`src/rtl/fifo_byte_rx_pkg.sv`:
```
// Shared types and frame-format constants for the serial byte receiver.
// The optional parity bit is enabled by defining FIFO_BYTE_RX_PARITY_EN.
package fifo_byte_rx_pkg;

   typedef enum logic [2:0] {
      ST_IDLE   = 3'd0,
      ST_START  = 3'd1,
      ST_DATA   = 3'd2,
      ST_PARITY = 3'd3,
      ST_STOP   = 3'd4,
      ST_BREAK  = 3'd5
   } state_t;

   localparam int DATA_BITS = 8;
   localparam int STOP_BITS = 1;

endpackage

```
`src/rtl/rx_sync2.sv`:
```
// Two-flop synchronizer for the serial line.
// Resets to 1 so an idle-high line shows no false edge after reset.
module rx_sync2 (
   input  logic clk_i,
   input  logic rst_ni,
   input  logic d_i,
   output logic q_o
);

   logic s1_q;
   logic s2_q;

   always_ff @(posedge clk_i or negedge rst_ni) begin
      if (!rst_ni) begin
         s1_q <= 1'b1;
         s2_q <= 1'b1;
      end else begin
         s1_q <= d_i;
         s2_q <= s1_q;
      end
   end

   assign q_o = s2_q;

endmodule

```
`src/rtl/fifo_byte_rx.sv`:
```
// Serial byte receiver feeding the byte FIFO write port (DB/wr).
// Define FIFO_BYTE_RX_PARITY_EN to add an even-parity bit and parity_err.
module fifo_byte_rx
   import fifo_byte_rx_pkg::*;
#(
   parameter int CLKS_PER_BIT = 16,
   parameter int DROP_W       = 8
) (
   input  logic              Clk,
   input  logic              Rst,
   input  logic              rx,
   input  logic              overflow,
   output logic [7:0]        DB,
   output logic              wr,
   output logic              frame_err,
`ifdef FIFO_BYTE_RX_PARITY_EN
   output logic              parity_err,
`endif
   output logic [DROP_W-1:0] drop_cnt,
   output logic              busy
);

   localparam int TW = $clog2(CLKS_PER_BIT);
   localparam logic [TW-1:0] HALF_C = TW'(CLKS_PER_BIT / 2 - 1);
   localparam logic [TW-1:0] FULL_C = TW'(CLKS_PER_BIT - 1);
   localparam logic [2:0]    LAST_C = 3'(DATA_BITS - 1);

   logic rxs;

   rx_sync2 u_sync (
      .clk_i  (Clk),
      .rst_ni (Rst),
      .d_i    (rx),
      .q_o    (rxs)
   );

   state_t                state_q, state_d;
   logic [TW-1:0]         tmr_q, tmr_d;
   logic [2:0]            bit_q, bit_d;
   logic [DATA_BITS-1:0]  sh_q, sh_d;
   logic [7:0]            db_q, db_d;
   logic                  wr_q, wr_d;
   logic                  ferr_q, ferr_d;
   logic [DROP_W-1:0]     drop_q, drop_d;
   logic                  rxs_prev_q;
   logic                  par_ok;

`ifdef FIFO_BYTE_RX_PARITY_EN
   logic par_q, par_d;
   logic perr_q, perr_d;

   assign par_ok = ~(^sh_q ^ par_q);
`else
   assign par_ok = 1'b1;
`endif

   always_comb begin
      state_d = state_q;
      tmr_d   = tmr_q + 1'b1;
      bit_d   = bit_q;
      sh_d    = sh_q;
      db_d    = db_q;
      wr_d    = 1'b0;
      ferr_d  = 1'b0;
      drop_d  = drop_q;
`ifdef FIFO_BYTE_RX_PARITY_EN
      par_d   = par_q;
      perr_d  = 1'b0;
`endif
      unique case (state_q)
         ST_IDLE: begin
            tmr_d = '0;
            if (rxs_prev_q && !rxs) state_d = ST_START;
         end
         ST_START: begin
            if (tmr_q == HALF_C) begin
               tmr_d   = '0;
               bit_d   = '0;
               state_d = rxs ? ST_IDLE : ST_DATA;
            end
         end
         ST_DATA: begin
            if (tmr_q == FULL_C) begin
               tmr_d = '0;
               sh_d  = {rxs, sh_q[DATA_BITS-1:1]};
               bit_d = bit_q + 1'b1;
               if (bit_q == LAST_C) begin
`ifdef FIFO_BYTE_RX_PARITY_EN
                  state_d = ST_PARITY;
`else
                  state_d = ST_STOP;
`endif
               end
            end
         end
`ifdef FIFO_BYTE_RX_PARITY_EN
         ST_PARITY: begin
            if (tmr_q == FULL_C) begin
               tmr_d   = '0;
               par_d   = rxs;
               state_d = ST_STOP;
            end
         end
`endif
         ST_STOP: begin
            if (tmr_q == FULL_C) begin
               tmr_d = '0;
               if (!rxs) begin
                  ferr_d  = 1'b1;
                  state_d = ST_BREAK;
               end else begin
                  state_d = ST_IDLE;
                  if (!par_ok) begin
`ifdef FIFO_BYTE_RX_PARITY_EN
                     perr_d = 1'b1;
`endif
                  end else if (overflow) begin
                     if (drop_q != '1) drop_d = drop_q + 1'b1;
                  end else begin
                     db_d = sh_q;
                     wr_d = 1'b1;
                  end
               end
            end
         end
         ST_BREAK: begin
            tmr_d = '0;
            if (rxs) state_d = ST_IDLE;
         end
         default: begin
            tmr_d   = '0;
            state_d = ST_IDLE;
         end
      endcase
   end

   always_ff @(posedge Clk or negedge Rst) begin
      if (!Rst) begin
         state_q    <= ST_IDLE;
         tmr_q      <= '0;
         bit_q      <= '0;
         sh_q       <= '0;
         db_q       <= '0;
         wr_q       <= 1'b0;
         ferr_q     <= 1'b0;
         drop_q     <= '0;
         rxs_prev_q <= 1'b1;
      end else begin
         state_q    <= state_d;
         tmr_q      <= tmr_d;
         bit_q      <= bit_d;
         sh_q       <= sh_d;
         db_q       <= db_d;
         wr_q       <= wr_d;
         ferr_q     <= ferr_d;
         drop_q     <= drop_d;
         rxs_prev_q <= rxs;
      end
   end

`ifdef FIFO_BYTE_RX_PARITY_EN
   always_ff @(posedge Clk or negedge Rst) begin
      if (!Rst) begin
         par_q  <= 1'b0;
         perr_q <= 1'b0;
      end else begin
         par_q  <= par_d;
         perr_q <= perr_d;
      end
   end

   assign parity_err = perr_q;
`endif

   assign DB        = db_q;
   assign wr        = wr_q;
   assign frame_err = ferr_q;
   assign drop_cnt  = drop_q;
   assign busy      = (state_q != ST_IDLE);

endmodule

```
`config.mk`:
```
export PLATFORM = ihp-sg13g2
export DESIGN_NAME = fifo_byte_rx
export DESIGN_NICKNAME = d
export VERILOG_FILES = /design/src/rtl/fifo_byte_rx_pkg.sv /design/src/rtl/rx_sync2.sv /design/src/rtl/fifo_byte_rx.sv
export SDC_FILE = /design/constraint.sdc
export NUM_CORES = 1
export LEC_CHECK = 0
export BUFFER_PORTS_ARGS = -buffer_cell sg13g2_buf_2
export CAP_MARGIN = 20
export CORE_MARGIN = 24
export CORE_UTILIZATION = 51
export DETAILED_ROUTE_END_ITERATION = 6
export GPL_TIMING_DRIVEN = 0
export PLACE_DENSITY = 0.77
export RECOVER_POWER = 25
export SLEW_MARGIN = 20
export SYNTH_ARGS = -nofsm -noshare
export SYNTH_HDL_FRONTEND = slang
export SYNTH_SLANG_ARGS = --single-unit
```
`constraint.sdc`:
```
create_clock -name Clk -period 1.2 [get_ports Clk]
set_clock_uncertainty 0.2 [all_clocks]
set_input_delay 0.24 -clock Clk [delete_from_list [all_inputs] [get_ports Clk]]
set_output_delay 0.24 -clock Clk [all_outputs]
set_load 0.01 [all_outputs]
```
## Word-level counts from Yosys, hierarchy flattened

Index checks and enable logic that the tools add are counted.

- Register bits: 39

- Reductions and logical operators: 11
- Equality and inequality tests: 14
- Muxes and demuxes: 22
- Add/subtract/negate cells: 3
- Bitwise logic cells: 1

Operators with widths:

| operator | count |
|---|---|
| $mux W3 | 9 |
| $pmux W3 S5 | 1 |
| $ne A2 B2 Y1 const B | 5 |
| $eq A3 B3 Y1 const B | 3 |
| $add A8 B1 Y8 const B | 1 |
| $mux W4 | 2 |
| $ne A8 B8 Y1 const B | 1 |
| $pmux W4 S2 | 1 |
| $mux W1 | 7 |
| $pmux W3 S2 | 1 |
| $reduce_and A6 Y1 | 1 |
| $reduce_and A5 Y1 | 1 |
| $add A4 B1 Y4 const B | 1 |
| $eq A4 B3 Y1 const B | 1 |
| $eq A4 B4 Y1 const B | 1 |
| $reduce_and A4 Y1 | 1 |
| $add A3 B1 Y3 const B | 1 |
| $eq A3 B1 Y1 const B | 1 |
| $eq A3 B2 Y1 const B | 1 |
| $logic_not A3 Y1 | 1 |
| $reduce_and A3 Y1 | 1 |
| $reduce_bool A3 Y1 | 1 |
| $mux W2 | 1 |
| $ne A2 B1 Y1 const B | 1 |
| other kinds (6) | 6 |

## Logic depth before layout (Yosys ltp)

Gate-level depths: netlist of run 1.

- Depth in word-level cells: 4
- Depth in mapped cells: 7

## Modules after synthesis

From an unflattened synthesis of run 1, not the netlist that was laid out.

- Cell total of the unflattened synthesis: 157
- Area, all modules: 3151.5 µm²

By module, submodules not included:

| module | seq. area each (µm²) | cells each | times used | area each (µm²) |
|---|---|---|---|---|
| fifo_byte_rx | 1812.6 | 153 | 1 | 3039.0 |
| rx_sync2 | 98.0 | 4 | 1 | 112.5 |

## Least setup slack after synthesis of run 1

OpenSTA, ideal clock, no wires.

- Path type: reg-to-reg
- Start point: register tmr_q[3]
- End point: register drop_q[2], in the netlist drop_cnt[2]
- Cell stages (with the launch flop): 6
- Clock period less this slack: 1297 ps
- Setup time: 124 ps
- Data required time: 876 ps
- Slack: -97 ps
- Arrival: 973 ps
- Cells stage by stage: dfrbpq_1 nand4_1 nor4_2 nor2b_1 nand3_1 xnor2_1

- Longest elaborated chain between the ends: 2

RTL lines:

| element | line | text |
|---|---|---|
| start: declaration | fifo_byte_rx.sv:38 | `logic [TW-1:0] tmr_q, tmr_d;` |
| start signal: assignment | fifo_byte_rx.sv:150 | `tmr_q <= tmr_d;` |
| $eq A4 B4 Y1 | fifo_byte_rx.sv:106 | `if (tmr_q == FULL_C) begin` |
| $reduce_and A5 Y1 (no line) | -- |  |
| end signal: assignment | fifo_byte_rx.sv:156 | `drop_q <= drop_d;` |
| end: declaration | fifo_byte_rx.sv:44 | `logic [DROP_W-1:0] drop_q, drop_d;` |

No other way between the ends.
A chain may end at the register's enable or synchronous reset.

## Worst setup path in the final report of run 1

- Start point: register tmr_q[2]
- End point: register state_q[1]

- Longest elaborated chain between the ends: 3
- Elaborated cells on any way between the ends: 6
- Classes of those cells: 5 x eq/ne; 1 x reduce/logical

RTL lines:

| element | line | text |
|---|---|---|
| $eq A4 B4 Y1 / $eq A4 B3 Y1 (equally long branches) | fifo_byte_rx.sv:83, fifo_byte_rx.sv:106, fifo_byte_rx.sv:76 |  |
| $ne A2 B2 Y1 (no line) | -- |  |
| $reduce_and A6 Y1 (no line) (*) | -- |  |
| end signal: assignment | fifo_byte_rx.sv:149 | `state_q <= state_d;` |
| end: declaration | fifo_byte_rx.sv:37 | `state_t state_q, state_d;` |

Mark *: on every way between the ends. The rest lies on a longest branch, timed or not.

==> results of run 1 <==
-- per-layer routing --
metal   up-vias  track usage
Metal3       27       0.0733
Metal2      616        0.120
Metal4        0            0
Metal1      687            -
Metal5        -            0
-- cells in the mapped netlist --
library cell  number
a221oi_1           1
buf_2              1
a21o_1             2
and4_1             3
nor2b_1            3
buf_1              1
nand2_1           11
nand4_1            4
a21oi_1            5
nand3b_1           1
mux2_1            19
dfrbpq_1          39
nor4_1             2
nor3_1             1
and3_1             1
or2_2              1
o21ai_1            9
nor2_1            11
nor4_2             1
xor2_1             2
or2_1              1
and2_2             1
and2_1             6
nand2b_1           7
xnor2_1            4
buf_4              2
nand3_1            4
or3_1              1
inv_1              6
-- sequential cells by signal, indices dropped and copies added, names as in the netlist --
register / cells
DB: 8
drop_cnt: 8
sh_q: 8
tmr_q: 4
bit_q: 3
state_q: 3
frame_err: 1
rxs_prev_q: 1
u_sync.q_o: 1
u_sync.s1_q: 1
wr: 1
-- cells by family after synthesis --
kind of cell | count (synthesis)
simple gates | 59
flops | 39
mux | 19
compound gates | 17
buf+inv | 10
xor+xnor | 6
-- where the power goes --
group | switching (uW) | internal [uW]
sequential | 51.4 | 1870
combinational | 298 | 285
clock | 294 | 333
total | 643 | 2490
-- per-stage QoR --
step | instances | setup WS (ps)
global placement | 172 | -154
detailed placement | 182 | -420
finish | 221 | -128
CTS | 215 | -91.4
floorplan | 150 | -23.3
global route | 221 | -185
-- final timing paths --
| kind | slack [ps] | to |
|---|---|---|
| worst max-delay path | -130 | state_q[1] |
| worst min-delay path | 5 | u_sync.q_o |
| worst max register to register | -130 | state_q[1] |
| worst min register to register | 5 | u_sync.q_o |
| max in group asynchronous | 260 | bit_q[2] |
| min in group asynchronous | 180 | sh_q[0] |
-- what timing repair did --
| action | 4_1_cts | 5_1_grt |
|---|---|---|
| hold endpoints to repair | 2 | 0 |
| pin swaps | 9 | 6 |
| hold buffers | 2 | 0 |
| endpoints found under the setup margin | 32 | 31 |
| resized for setup | 22 | 11 |
| setup buffers | 17 | 7 |
-- cell type report --
cell class	count	area share
Buffer	1	0.00234
Clock buffer	15	0.0449
Clock inverter	1	0.00140
Inverter	6	0.0103
Multi-Input combinational cell	101	0.305
Sequential cell	39	0.496
Timing Repair Buffer	58	0.141
==> results.ini, run 1 <==
[sta]
drv_fanout=0
rsz0062_at_grt=true
hold_viol_final=0
worst_slack_ps=-128
relSlewSlack=0.899
fmax_ghz=0.753
setup_viol=22
min_period_ps=1330
whs_ps=5.07
worst_slew_pin_slew_ps=253
finalCritPeriodShare=1.11
finalSetupTns_ps=-934
drv_slew=0

[detailed_routing]
first_pass_iters=4
dr_wl_metal3_um=2230
wl_per_cell_um=23.8
ant_nets=0
drc=0
dr.max_layer_used=Metal4
metal2_length_um=2920
wl_metal4_um=98
drt-initial-drc-count=65
vias=1330
viasPerCell=6.02
drt_wl_total_um=5250

[setup_path]
worstPathRequired_ps=1110
endpoint_kind=flip-flop
worstPathCellList=and3_2 > buf_2 > nand2b_1 > a221oi_1 > nand2b_1 > mux2_1
path_depth=6
worst_path_max_delay_cell=dfrbpq_2
path_common_cell=nand2b_1
startpoint_type=flip-flop
worstSetupStartpoint=tmr_q[2]
critPathBufInv=1
max_stage_delay_ps=210
critPathKind=flip-flop to flip-flop
r2r-start=tmr_q[2]
cp.arrival_ps=1230
critPathMaxFanout=4
critPathTopFamily=simple AND/OR/NAND/NOR gates
reg2regPathDepth=6

[synth]
yosys.area_share.simple=0.175
yosysWarnings=1
synth.largest_area_cell=dfrbpq_1
syn-instance-count=150
syn_nets=154
synth_xor_area_frac=0.0278
avgSynthCellArea_sq_um=20.9
synthMuxAreaShare=0.110
ys_seq_area_frac=0.609
ys_top_cells_by_area=dfrbpq_1, mux2_1, o21ai_1, nand2_1, nor2_1
synth_cell_types=29
synth-compound-area-share=0.0532
ys_ff_latch=39
syn_area_sq_um=3140
synth_comb_area_leader=simple AND/OR/NAND/NOR gates
netlist.area_leader.share=0.609

[clock_network]
htreeDepth=3
tritoncts=built
cts.sinks=39
root_buffer=buf_4
cts_buffers=9
clockBufferDepth=2
clkSlewWorstSetupHoldPaths_ps=40
clk_latency_ps=220

[finish]
multi_input_area_sq_um=1180
drive_above_1_share=0.294
mostFrequentLayoutCells=dfrbpq_1, buf_1, buf_2, mux2_1, buf_4
insertedDiodeCount=0
finish.utilization=0.656
final_common_cell=dfrbpq_1
nets=220
syn2layout_area_growth_pct=23.8
seq_area_sq_um=1930
fin_area_sq_um=3880
fillers=270

[global_routing]
grt_max_degree=9
grt_pass1_vias=1327
antenna_found_initial=0
grt_pass1_wl_um=8170
grt.total_usage=0.0471
grt.overflow.total=0

[place]
dpl_cell_area_sq_um=3420
dp_hpwl_um=3540
io_buffers=22
gp_congestion=0.494

[pwr]
power_density_nw_per_um2=807
static-leakage-power_uw=0.155
power_uw=3130
ir_drop_mv=8.96

[floorplanning]
die_height_um=126
start_util=0.530
die_x_um=126
core_sq_um=5910
nWellTaps=0
io_pins=23
rows=20
dieArea_sq_um=16000

[run_status]
violations=setup timing
status=finished, violations left

[flow_run]
maxCapViolations=0

[min_path]
hold_start=u_sync.s1_q
holdPathStages=0
holdCritPathClass=flip-flop to flip-flop

Note: power is estimated with default switching activity, not from simulation.
==> run 2, diff against run 1 <==
SYNTH_HIERARCHICAL = 1   (was unset)
==> run 2 against run 1 <==
Effect of this change: the flow still finishes with violations (setup timing); global-route usage increased by 0.59 points; design area increased by 3.7%; hold slack got worse by 4.7 ps; cell count increased by 4.5%; first-iteration DRC count increased by 43%; register-to-register slack improved by 20 ps; worst setup slack improved by 21 ps; sequential power about the same; core utilization increased by 2.5 points; sequential share of layout area decreased by 1.7 points; total power increased by 1.2%.
==> results.ini, run 2 <==
[run_status]
status=finished, violations left
violations=setup timing

[setup_path]
r2r-start=state_q[0]
critPathMaxFanout=6  ; +2
worstPathCellList=or2_1 > or4_1 > buf_8 > nor2b_2 > nand2_2 > mux2_1
endpoint_kind=flip-flop
startpoint_type=flip-flop
reg2regPathDepth=6  ; unchanged
rr_endpoint=drop_cnt[6]
cp.arrival_ps=1220  ; about the same
critPathKind=flip-flop to flip-flop
worstPathRequired_ps=1110  ; about the same
worst_path_max_delay_cell=or4_1
critPathTopFamily=simple AND/OR/NAND/NOR gates
r2r_setup_slack_ps=-110  ; +20 ps
max_stage_delay_ps=240  ; +30 ps
critPathBufInv=1  ; unchanged

[synth]
syn-instance-count=157  ; +4.7%
synth.most_common_cell=dfrbpq_1
synthFlopType=dfrbpq_1
synth_commonest_cells=dfrbpq_1, nor2_1, mux2_1, inv_1
ys_seq_area_frac=0.606  ; -0.00279
synth_cell_types=31  ; +6.9%
netlist.area_leader.share=0.606  ; -0.00279
synth.largest_area_cell=dfrbpq_1
avgSynthCellArea_sq_um=20.1  ; -4.0%
syn_area_sq_um=3150  ; +0.46%
syn_nets=161  ; +4.5%
ys_ff_latch=39  ; unchanged
ys_top_cells_by_area=dfrbpq_1, mux2_1, nor2_1, o21ai_1, a21oi_1
yosysWarnings=4  ; +3

[pwr]
swShare=0.215  ; +0.00965
power_density_nw_per_um2=788  ; -2.4%
power.switching_uw=682  ; +6.0%
comb_power_share=0.188  ; +0.002
ir_drop_mv=11.6  ; +29%
p_seq_frac=0.607  ; -0.007
power_uw=3170  ; +1.2%
p_clk_frac=0.205  ; +0.005
intPower_uw=2490  ; about the same
static-leakage-power_uw=0.146  ; -5.7%

[finish]
stdcell_count=231  ; +4.5%
insertedDiodeCount=0  ; unchanged
final_common_cell=buf_2
nets=230  ; +4.5%
syn2layout_area_growth_pct=27.8
mostFrequentLayoutCells=buf_2, dfrbpq_1, buf_1, mux2_1, nor2_1
drive_above_1_share=0.342  ; +0.0479

[min_path]
holdPathStages=0  ; unchanged
holdCritPathClass=flip-flop to flip-flop
holdPathEnd=u_sync/q_o
hold_start=u_sync/s1_q

[floorplanning]
core_sq_um=5910  ; unchanged
dieArea_sq_um=16000  ; +0.29%
io_pins=23  ; unchanged
die_x_um=127  ; +0.14%
nWellTaps=0  ; unchanged
die_height_um=127  ; +0.14%
rows=20  ; unchanged
start_util=0.533  ; +0.00245

[clock_network]
tritoncts=built
cts_buffers=9  ; unchanged
htreeDepth=3  ; unchanged
cts.sinks=39  ; unchanged
clkSlewWorstSetupHoldPaths_ps=50  ; about the same
clk_latency_ps=230  ; about the same
clockBufferDepth=2  ; unchanged
root_buffer=buf_4

[sta]
hold_viol_final=0  ; unchanged
relSlewSlack=0.900  ; +0.000945
min_period_ps=1310  ; -20.6 ps
finalCritPeriodShare=1.09  ; -0.0171
setup_viol=28  ; +27%
rsz0062_at_grt=true
worst_slack_ps=-107  ; +20.6 ps
fmax_ghz=0.765  ; +1.6%
worst_slew_pin_slew_ps=251  ; -2.37 ps
drv_fanout=0  ; unchanged
drv_slew=0  ; unchanged

[detailed_routing]
first_pass_iters=4  ; unchanged
drt_wl_total_um=5920  ; +13%
drt-initial-drc-count=93  ; +43%
ant_nets=0  ; unchanged
wl_per_cell_um=25.6  ; +7.7%
drc=0  ; unchanged
viasPerCell=6.21  ; +3.2%
vias=1435  ; +7.9%

[flow_run]
maxCapViolations=0  ; unchanged

[global_routing]
grt_pass1_wl_um=9300  ; +14%
antenna_found_initial=0  ; unchanged
grt_max_degree=9  ; unchanged
grt_pass1_vias=1445  ; +8.9%
grt.total_usage=0.0530  ; +0.00590
grt.overflow.total=0  ; unchanged

[place]
io_buffers=22  ; unchanged
gp_congestion=0.491  ; -0.43%
dpl.cell_count=187  ; +2.7%
dp_hpwl_um=3820  ; +7.9%

-- run 2: worst max-delay path by stage --
stage	slack (ps)	cells after the start	endpoint	startpoint
after floorplan	-50	6	drop_cnt[6]	tmr_q[3]
after global routing	-180	6	drop_cnt[6]	state_q[0]
after detailed placement	-290	5	DB[4]	tmr_q[3]
after CTS	-90	6	drop_cnt[6]	tmr_q[0]
after global placement	-170	6	drop_cnt[6]	tmr_q[3]
final	-110	6	drop_cnt[6]	state_q[0]
-- run 2: stage by stage --
| step | setup TNS, ps | hold WS, ps | util | worst slack (ps) | cell area [sq um] |
|---|---|---|---|---|---|
| floorplan | -81.3 | -16.4 | - | -51.3 | 3160 |
| global placement | -2600 | -14.2 | 0.569 | -168 | 3360 |
| detailed placement | -5190 | -9.14 | 0.579 | -295 | 3420 |
| CTS | -1260 | 2.86 | 0.653 | -90.4 | 3860 |
| global route | -3750 | 9.10 | 0.681 | -179 | 4030 |
| finish | -1730 | 0.407 | 0.681 | -107 | 4030 |
-- run 2: power by group through the flow --
stage	clock network, uW	registers [uW]	logic [uW]
finish	649	1930	598
global route	723	1930	657
CTS	659	1920	508
detailed placement	0	1960	394
global placement	0	1950	365
floorplan	0	1940	288
-- run 2: per-layer routing --
| metal | part of all wire | wire (um) | global-route usage |
|---|---|---|---|
| Metal5 | 0 | 0 | 0 |
| Metal4 | 0.040 | 236 | 0.000294 |
| Metal3 | 0.40 | 2370 | 0.0777 |
| Metal2 | 0.56 | 3310 | 0.142 |
-- run 2: area by class of cell --
cell class | count | area (sq um)
Clock inverter | 1 | 5.44
Timing Repair Buffer | 59 | 588
Fill cell | 270 | 1890
Inverter | 12 | 70.8
Sequential cell | 39 | 1930
Clock buffer | 15 | 174
Multi-Input combinational cell | 103 | 1230
Buffer | 2 | 32.7
-- run 2: worst reg2reg max path: stages (launching register included) --
cell and delay (ps):
dfrbpq_2 200, or2_1 140, or4_1 240, buf_8 100, nor2b_2 90, nand2_2 70
mux2_1 140
-- run 2: timing repair --
item,4_1_cts,5_1_grt
setup buffers,23,8
resized for setup,21,28
pin swaps,8,21
setup endpoints to repair,27,32
endpoints found under the hold margin,1,0
hold buffers,1,0
-- run 2: cell families (layout without fill, tap and decap cells) --
logic type | count (synthesis) | after routing | share of synthesized area
flip-flops | 39 | 39 | 0.606
buffers and inverters | 15 | 89 | 0.0317
AO/OA/AOI/OAI | 22 | 22 | 0.0685
AND/OR/NAND/NOR | 57 | 57 | 0.162
XOR/XNOR | 6 | 6 | 0.0276
multiplexers | 18 | 18 | 0.104
